File: config.mk
export PLATFORM = asap7
export DESIGN_NAME = dsp_mac_pipe
export DESIGN_NICKNAME = d
export VERILOG_FILES = /design/src/rtl/dsp_mac_pipe.sv
export SDC_FILE = /design/constraint.sdc
export NUM_CORES = 2
export LEC_CHECK = 0
export CORE_MARGIN = 1
export CORE_UTILIZATION = 40
export CORNER = WC
export DETAILED_ROUTE_END_ITERATION = 8
export DONT_BUFFER_PORTS = 1
export SLEW_MARGIN = 20
export SYNTH_ARGS = -nofsm -noshare
export SYNTH_HDL_FRONTEND = slang
export SYNTH_SLANG_ARGS = --single-unit
File: constraint.sdc
# times in ps, capacitances in fF
create_clock -name clk -period 1682 [get_ports clk]
set_input_delay 420.5 -clock clk [delete_from_list [all_inputs] [get_ports clk]]
set_output_delay 420.5 -clock clk [all_outputs]
set_load 5 [all_outputs]
File: src/rtl/dsp_mac_pipe.sv
// Pipelined multiply-accumulate slice: optional input and multiplier register
// stages feed a single ALU stage that owns the P accumulator and overflow flag.
module dsp_mac_pipe #(
  parameter int A_W      = 25,
  parameter int B_W      = 18,
  parameter int C_W      = 48,
  parameter int P_W      = 48,
  parameter int AREG     = 1,
  parameter int MREG     = 1,
  parameter int SIGNED   = 1,
  parameter int SATURATE = 0
) (
  input  logic           clk,
  input  logic           rst,
  input  logic           en,
  input  logic           in_valid,
  input  logic [A_W-1:0] a,
  input  logic [B_W-1:0] b,
  input  logic [C_W-1:0] c,
  input  logic [2:0]     op,
  output logic           out_valid,
  output logic [P_W-1:0] p,
  output logic           ovf
);

  localparam int M_W = A_W + B_W;
  localparam int E_W = P_W + 2;
  localparam bit SGN = (SIGNED != 0);

  typedef struct packed {
    logic [A_W-1:0] a;
    logic [B_W-1:0] b;
    logic [C_W-1:0] c;
    logic [2:0]     op;
    logic           v;
  } in_t;

  typedef struct packed {
    logic [M_W-1:0] prod;
    logic [C_W-1:0] c;
    logic [2:0]     op;
    logic           v;
  } mul_t;

  in_t  in_d;
  in_t  in_s;
  mul_t mul_d;
  mul_t mul_s;

  assign in_d = {a, b, c, op, in_valid};

  generate
    if (AREG == 0) begin : g_no_areg
      assign in_s = in_d;
    end else begin : g_areg
      in_t areg_q [AREG];
      always_ff @(posedge clk or posedge rst) begin
        if (rst) begin
          for (int i = 0; i < AREG; i++) areg_q[i] <= '0;
        end else if (en) begin
          areg_q[0] <= in_d;
          for (int i = 1; i < AREG; i++) areg_q[i] <= areg_q[i-1];
        end
      end
      assign in_s = areg_q[AREG-1];
    end
  endgenerate

  // Extend both operands to the full product width so the low M_W bits of an
  // unsigned multiply equal the signed or unsigned product as configured.
  logic [M_W-1:0] a_x;
  logic [M_W-1:0] b_x;
  logic [M_W-1:0] prod_d;

  assign a_x    = {{B_W{SGN & in_s.a[A_W-1]}}, in_s.a};
  assign b_x    = {{A_W{SGN & in_s.b[B_W-1]}}, in_s.b};
  assign prod_d = a_x * b_x;
  assign mul_d  = {prod_d, in_s.c, in_s.op, in_s.v};

  generate
    if (MREG == 0) begin : g_no_mreg
      assign mul_s = mul_d;
    end else begin : g_mreg
      mul_t mreg_q;
      always_ff @(posedge clk or posedge rst) begin
        if (rst) begin
          mreg_q <= '0;
        end else if (en) begin
          mreg_q <= mul_d;
        end
      end
      assign mul_s = mreg_q;
    end
  endgenerate

  logic [P_W-1:0] p_q;
  logic [P_W-1:0] p_d;
  logic           ovf_q;
  logic           ovf_d;
  logic           out_valid_q;

  logic [E_W-1:0] m_e;
  logic [E_W-1:0] c_e;
  logic [E_W-1:0] p_e;
  logic [E_W-1:0] res;
  logic           out_of_range;

  assign m_e = {{(E_W-M_W){SGN & mul_s.prod[M_W-1]}}, mul_s.prod};
  assign c_e = {{(E_W-C_W){SGN & mul_s.c[C_W-1]}}, mul_s.c};
  assign p_e = {{2{SGN & p_q[P_W-1]}}, p_q};

  always_comb begin
    res = p_e;
    case (mul_s.op)
      3'b000:  res = m_e;
      3'b001:  res = m_e + c_e;
      3'b010:  res = p_e + m_e;
      3'b011:  res = p_e - m_e;
      3'b100:  res = c_e - m_e;
      3'b101:  res = c_e;
      3'b110:  res = '0;
      default: res = p_e;
    endcase
  end

  // E_W bits hold every true result exactly, so range is judged on the top bits.
  always_comb begin
    if (SGN) begin
      out_of_range = !((&res[E_W-1:P_W-1]) || !(|res[E_W-1:P_W-1]));
    end else begin
      out_of_range = |res[E_W-1:P_W];
    end

    p_d   = res[P_W-1:0];
    ovf_d = out_of_range;

    if (out_of_range && (SATURATE != 0)) begin
      if (res[E_W-1]) begin
        p_d = SGN ? {1'b1, {(P_W-1){1'b0}}} : '0;
      end else begin
        p_d = SGN ? {1'b0, {(P_W-1){1'b1}}} : '1;
      end
    end

    if ((mul_s.op == 3'b101) || (mul_s.op == 3'b110)) begin
      ovf_d = 1'b0;
    end
    if (mul_s.op == 3'b111) begin
      p_d   = p_q;
      ovf_d = ovf_q;
    end
  end

  always_ff @(posedge clk or posedge rst) begin
    if (rst) begin
      p_q         <= '0;
      ovf_q       <= 1'b0;
      out_valid_q <= 1'b0;
    end else if (en) begin
      out_valid_q <= mul_s.v;
      if (mul_s.v) begin
        p_q   <= p_d;
        ovf_q <= ovf_d;
      end
    end
  end

  assign out_valid = out_valid_q;
  assign p         = p_q;
  assign ovf       = ovf_q;

endmodule

== Word-level counts from Yosys, hierarchy flattened ==
Index checks and enable logic that the tools add are counted.

* Bits in registers: 240
* Input port bits: 98
* Output and inout bits: 50
* Word-level logic and storage cells: 38

* $add $sub $neg: 4
* $mul: 1
* Eq/ne operators: 7
* Muxes and demuxes: 2
* Bitwise logic cells: 1
* Reductions and logical operators: 10

{| class="wikitable"
|+ Operators with widths
! cell !! number
|-
| $pmux 50 s7 || 1
|-
| $sub 48x43->49 || 2
|-
| $add 43x48->49 || 1
|-
| $add 48x43->49 || 1
|-
| $mul 25x18->43 || 1
|-
| $eq 3x3->1 const B || 4
|-
| $reduce_bool 7->1 || 1
|-
| $eq 3x2->1 const B || 2
|-
| $reduce_and 3->1 || 2
|-
| $reduce_and 4->1 || 1
|-
| $eq 3x1->1 const B || 1
|-
| $logic_not 3->1 || 1
|-
| $reduce_or 3->1 || 1
|-
| $logic_not 1->1 || 2
|-
| $logic_or 1x1->1 || 2
|-
| $mux 1 || 1
|-
| $not 1->1 || 1
|}

== Longest topological paths before layout ==
* Word-level depth: 7
* Depth in mapped cells: 29
* Depth with buffers taken out: 25

== Least setup slack after synthesis ==
Ideal clock, no wire load.

* Path kind: reg-to-reg
* Start: register g_areg.areg_q (netlist bit a_x[0])
* End: register g_mreg.mreg_q[93] (netlist name)
* Library setup time: 11.2 ps
* Arrival time: 1482.9 ps
* Setup slack: 188.0 ps
* Stages on the path, launching flop included: 25
* Buffers on the path: 4
* Period minus slack after synthesis: 1494.0 ps
* Path through: DFFASRHQNx1 BUFx2 BUFx2 BUFx2 NOR2x1 FAx1 INVx1 FAx1 OR3x1 INVx1 FAx1 XOR2x2 FAx1 INVx1 AND5x1 AOI221x1 AO21x1 AO221x1 NAND2x1 OA211x2 OAI21x1 AND3x1 OR4x1 OA211x2 BUFx2

* Cells in the longest elaborated chain, start to end: 1

{| class="wikitable"
|+ RTL lines
! item !! RTL line !! RTL
|-
| start, declared || 56 || <nowiki>in_t areg_q [AREG];</nowiki>
|-
| $mul 25x18->43 || 77 || <nowiki>assign prod_d = a_x * b_x;</nowiki>
|-
| end signal, assigned || 89 || <nowiki>mreg_q <= mul_d;</nowiki>
|-
| end, declared || 84 || <nowiki>mul_t mreg_q;</nowiki>
|}

No other way between the ends.
A chain may end at the register's enable or synchronous reset.

== Final worst setup path ==
* Start: register g_areg.areg_q (netlist bit b_x[3])
* End: register g_mreg.mreg_q[90] (netlist name)

Same word-level chain as after synthesis.

==> results.toml <==
[final_layout]
nets = 5369
nFillCells = 7231
antenna_cells = 0
syn2layout_area_growth_pct = 2.76
drive_gt1_frac = 0.312
multi_input_area_um2 = 417
design_area_um2 = 584
layout_commonest_cell = "INVx1"
seqCellArea_um2 = 91.0
final_cell_mix = "INVx1 (810), NOR2x1 (487), FAx1 (409)"

[floorplanning]
initial_utilization = 0.402
rows = 139
die_area_mm2 = 0.00158
io_pins = 148
core_mm2 = 0.00141
die_w_um = 39.7
die_height_um = 39.7

[timing]
fmax_mhz = 644
finalSetupTns_ps = 0
rsz0062_at_grt = "false"
skew_ps = 14.9
post-route-period-util = 0.923
hold_violations = 0
worst_slew_pin_slew_ps = 245
slew_headroom = 0.235
maxSlewViolCount = 0
min_period_ps = 1553
report.final.setup_viol = 0

[run]
drv_cap = 0

[worst_setup_path]
required_ps = 1805
r2r-start = "b_x[3]"
crit_type = "flip-flop to flip-flop"
worst_ep_arrival_time_ps = 1676
reg2reg_depth = 24
start_kind = "flip-flop"
endpoint_kind = "flip-flop"
worst_r2r_endpoint = "g_mreg.mreg_q[90]"
ff2ff_setup_slack_ps = 129
critPathMaxFanout = 12

[logic_synthesis]
synthCells = 4804
synth-seq-cells = 240
syn-mean-instance-area_um2 = 0.118
synth_cell_types = 49
yosys-top-cells-area = "DFFASRHQNx1 (16%), FAx1 (15%), XNOR2x2 (7.7%)"
synth_area_um2 = 568
synth_top_area_frac = 0.160
seq_area_frac_synth = 0.160
async_flop_share = 1.00
ys_warn_count = 1
synth_top_area_cell = "DFFASRHQNx1"
synth_ff_type = "DFFASRHQNx1"

[clocking]
cts_hold_buf = 0
htree_levels = 1
cts_setup_buffers = 0
numCtsBuffers = 19
tritoncts = "done"
clock_latency_ps = 136
clockRootBuffer = "BUFx8"
cts.reportedPaths.clkPinSlew_ps = 24
clockBufferDepth = 3
ctsResizeCount = 0
cts.sinks = 240

[place]
place_area_um2 = 574
port_buffers = 0
gp_congestion = 0.620
dpl.hpwl_um = 11000

[route]
avgViaCountPerCell = 7.84
wl_per_cell_um = 2.63
routed_wl_um = 13700
vias = 40900
dr.pass1.iters = 6
drtIter0Drc = 1119
drc = 0
ant_nets = 0

[grt]
grt_pass1_wl_um = 20900
grtUsageTotal = 0.104
grt_max_degree = 113
first_global_vias = 36000
grt-ovfl-total = 0

[worst_hold_path]
holdCritStartpoint = "g_areg.areg_q[29]"
whs_path_depth = 2
hp-class = "flip-flop to flip-flop"
hold_path_end = "c_e[25]"

[outcome]
status = "completed"
-- synthesized netlist by cell type, types with 57 or more instances --
master	number
DFFASRHQNx1	240
FAx1	409
AOI21x1	71
AO221x1	60
BUFx2	310
OAI21x1	97
NOR2x1	487
NAND2x1	289
AND3x1	87
AND2x2	167
MAJx2	107
OR3x1	134
OR2x2	189
XNOR2x2	274
AO21x1	160
OA21x2	326
INVx1	813
AND4x1	57
OA211x2	62
XOR2x2	141
-- how the worst max path moves through the flow --
stage	start	end	slack [ps]	depth (start not counted)
floorplan	rst	a_x[0]	97	1
global placement	b_x[3]	g_mreg.mreg_q[90]	113	21
detailed placement	b_x[3]	g_mreg.mreg_q[90]	93	21
CTS	b_x[3]	g_mreg.mreg_q[90]	79	21
global route	b_x[3]	g_mreg.mreg_q[90]	50	24
finish	b_x[3]	g_mreg.mreg_q[90]	129	24
-- through the flow --
stage | util | std cells | hold WS (ps) | worst slack [ps]
floorplan | - | 5043 | 89.9 | 97.0
global placement | 0.406 | 5168 | 94.4 | 113
detailed placement | 0.406 | 5172 | 96.4 | 93.1
CTS | 0.412 | 5204 | 96.2 | 78.5
global route | 0.413 | 5221 | 101 | 50.0
finish | 0.413 | 5221 | 95.3 | 129
-- routing by layer --
metal	routed length [µm]	GRT usage
M4	1450	0.0216
M5	305	0.0153
M2	5430	0.264
M6	0	0
M3	6560	0.204
M7	0	0
-- flip-flops by register name, summed over array words and instances, names as in the netlist --
name and flops:
g_areg.areg_q 52, a_x 25, b_x 18, p 48, g_mreg.mreg_q 47, ovf 1, out_valid 1, c_e 48
-- logic make-up (layout without fill, tap and decap cells) --
logic type               Yosys count  count (layout)  synth area share
AO/OA/AOI/OAI                    950             950             0.197
adder cells (fa/ha/maj)          516             516             0.172
flip-flops                       240             240             0.160
other                              1             240         0.0000770
AND/OR/NAND/NOR                 1536            1536             0.247
buffers and inverters           1145             975             0.107
XOR/XNOR                         416             416             0.117
-- cell type report --
type,count,area share
tap,348,0.0174
sequential,240,0.156
tie,240,0.0180
multi-input combinational,3418,0.714
inverter,813,0.0611
clock inverter,8,0.00270
clock buffer,24,0.0114
timing repair buffer,130,0.0201
-- worst max-delay path, cell delays in order, from the launching register on --
cell and delay (ps):
DFFASRHQNx1 173, NOR2x1 63, FAx1 99, INVx1 50
XNOR2x2 47, AND3x1 54, NOR2x1 33, FAx1 130
INVx1 32, FAx1 136, INVx1 39, FAx1 114
AND3x1 70, OA211x2 42, AO211x2 35, AND4x1 49
OAI22x1 25, NAND3x1 51, OAI21x1 25, AO211x2 49
AO21x1 47, AO21x1 45, AOI21x1 32, XNOR2x2 60
OA21x2 36
Power is not shown: default switching activity piles up to over one toggle a cycle in this logic, so the estimate is an artifact.
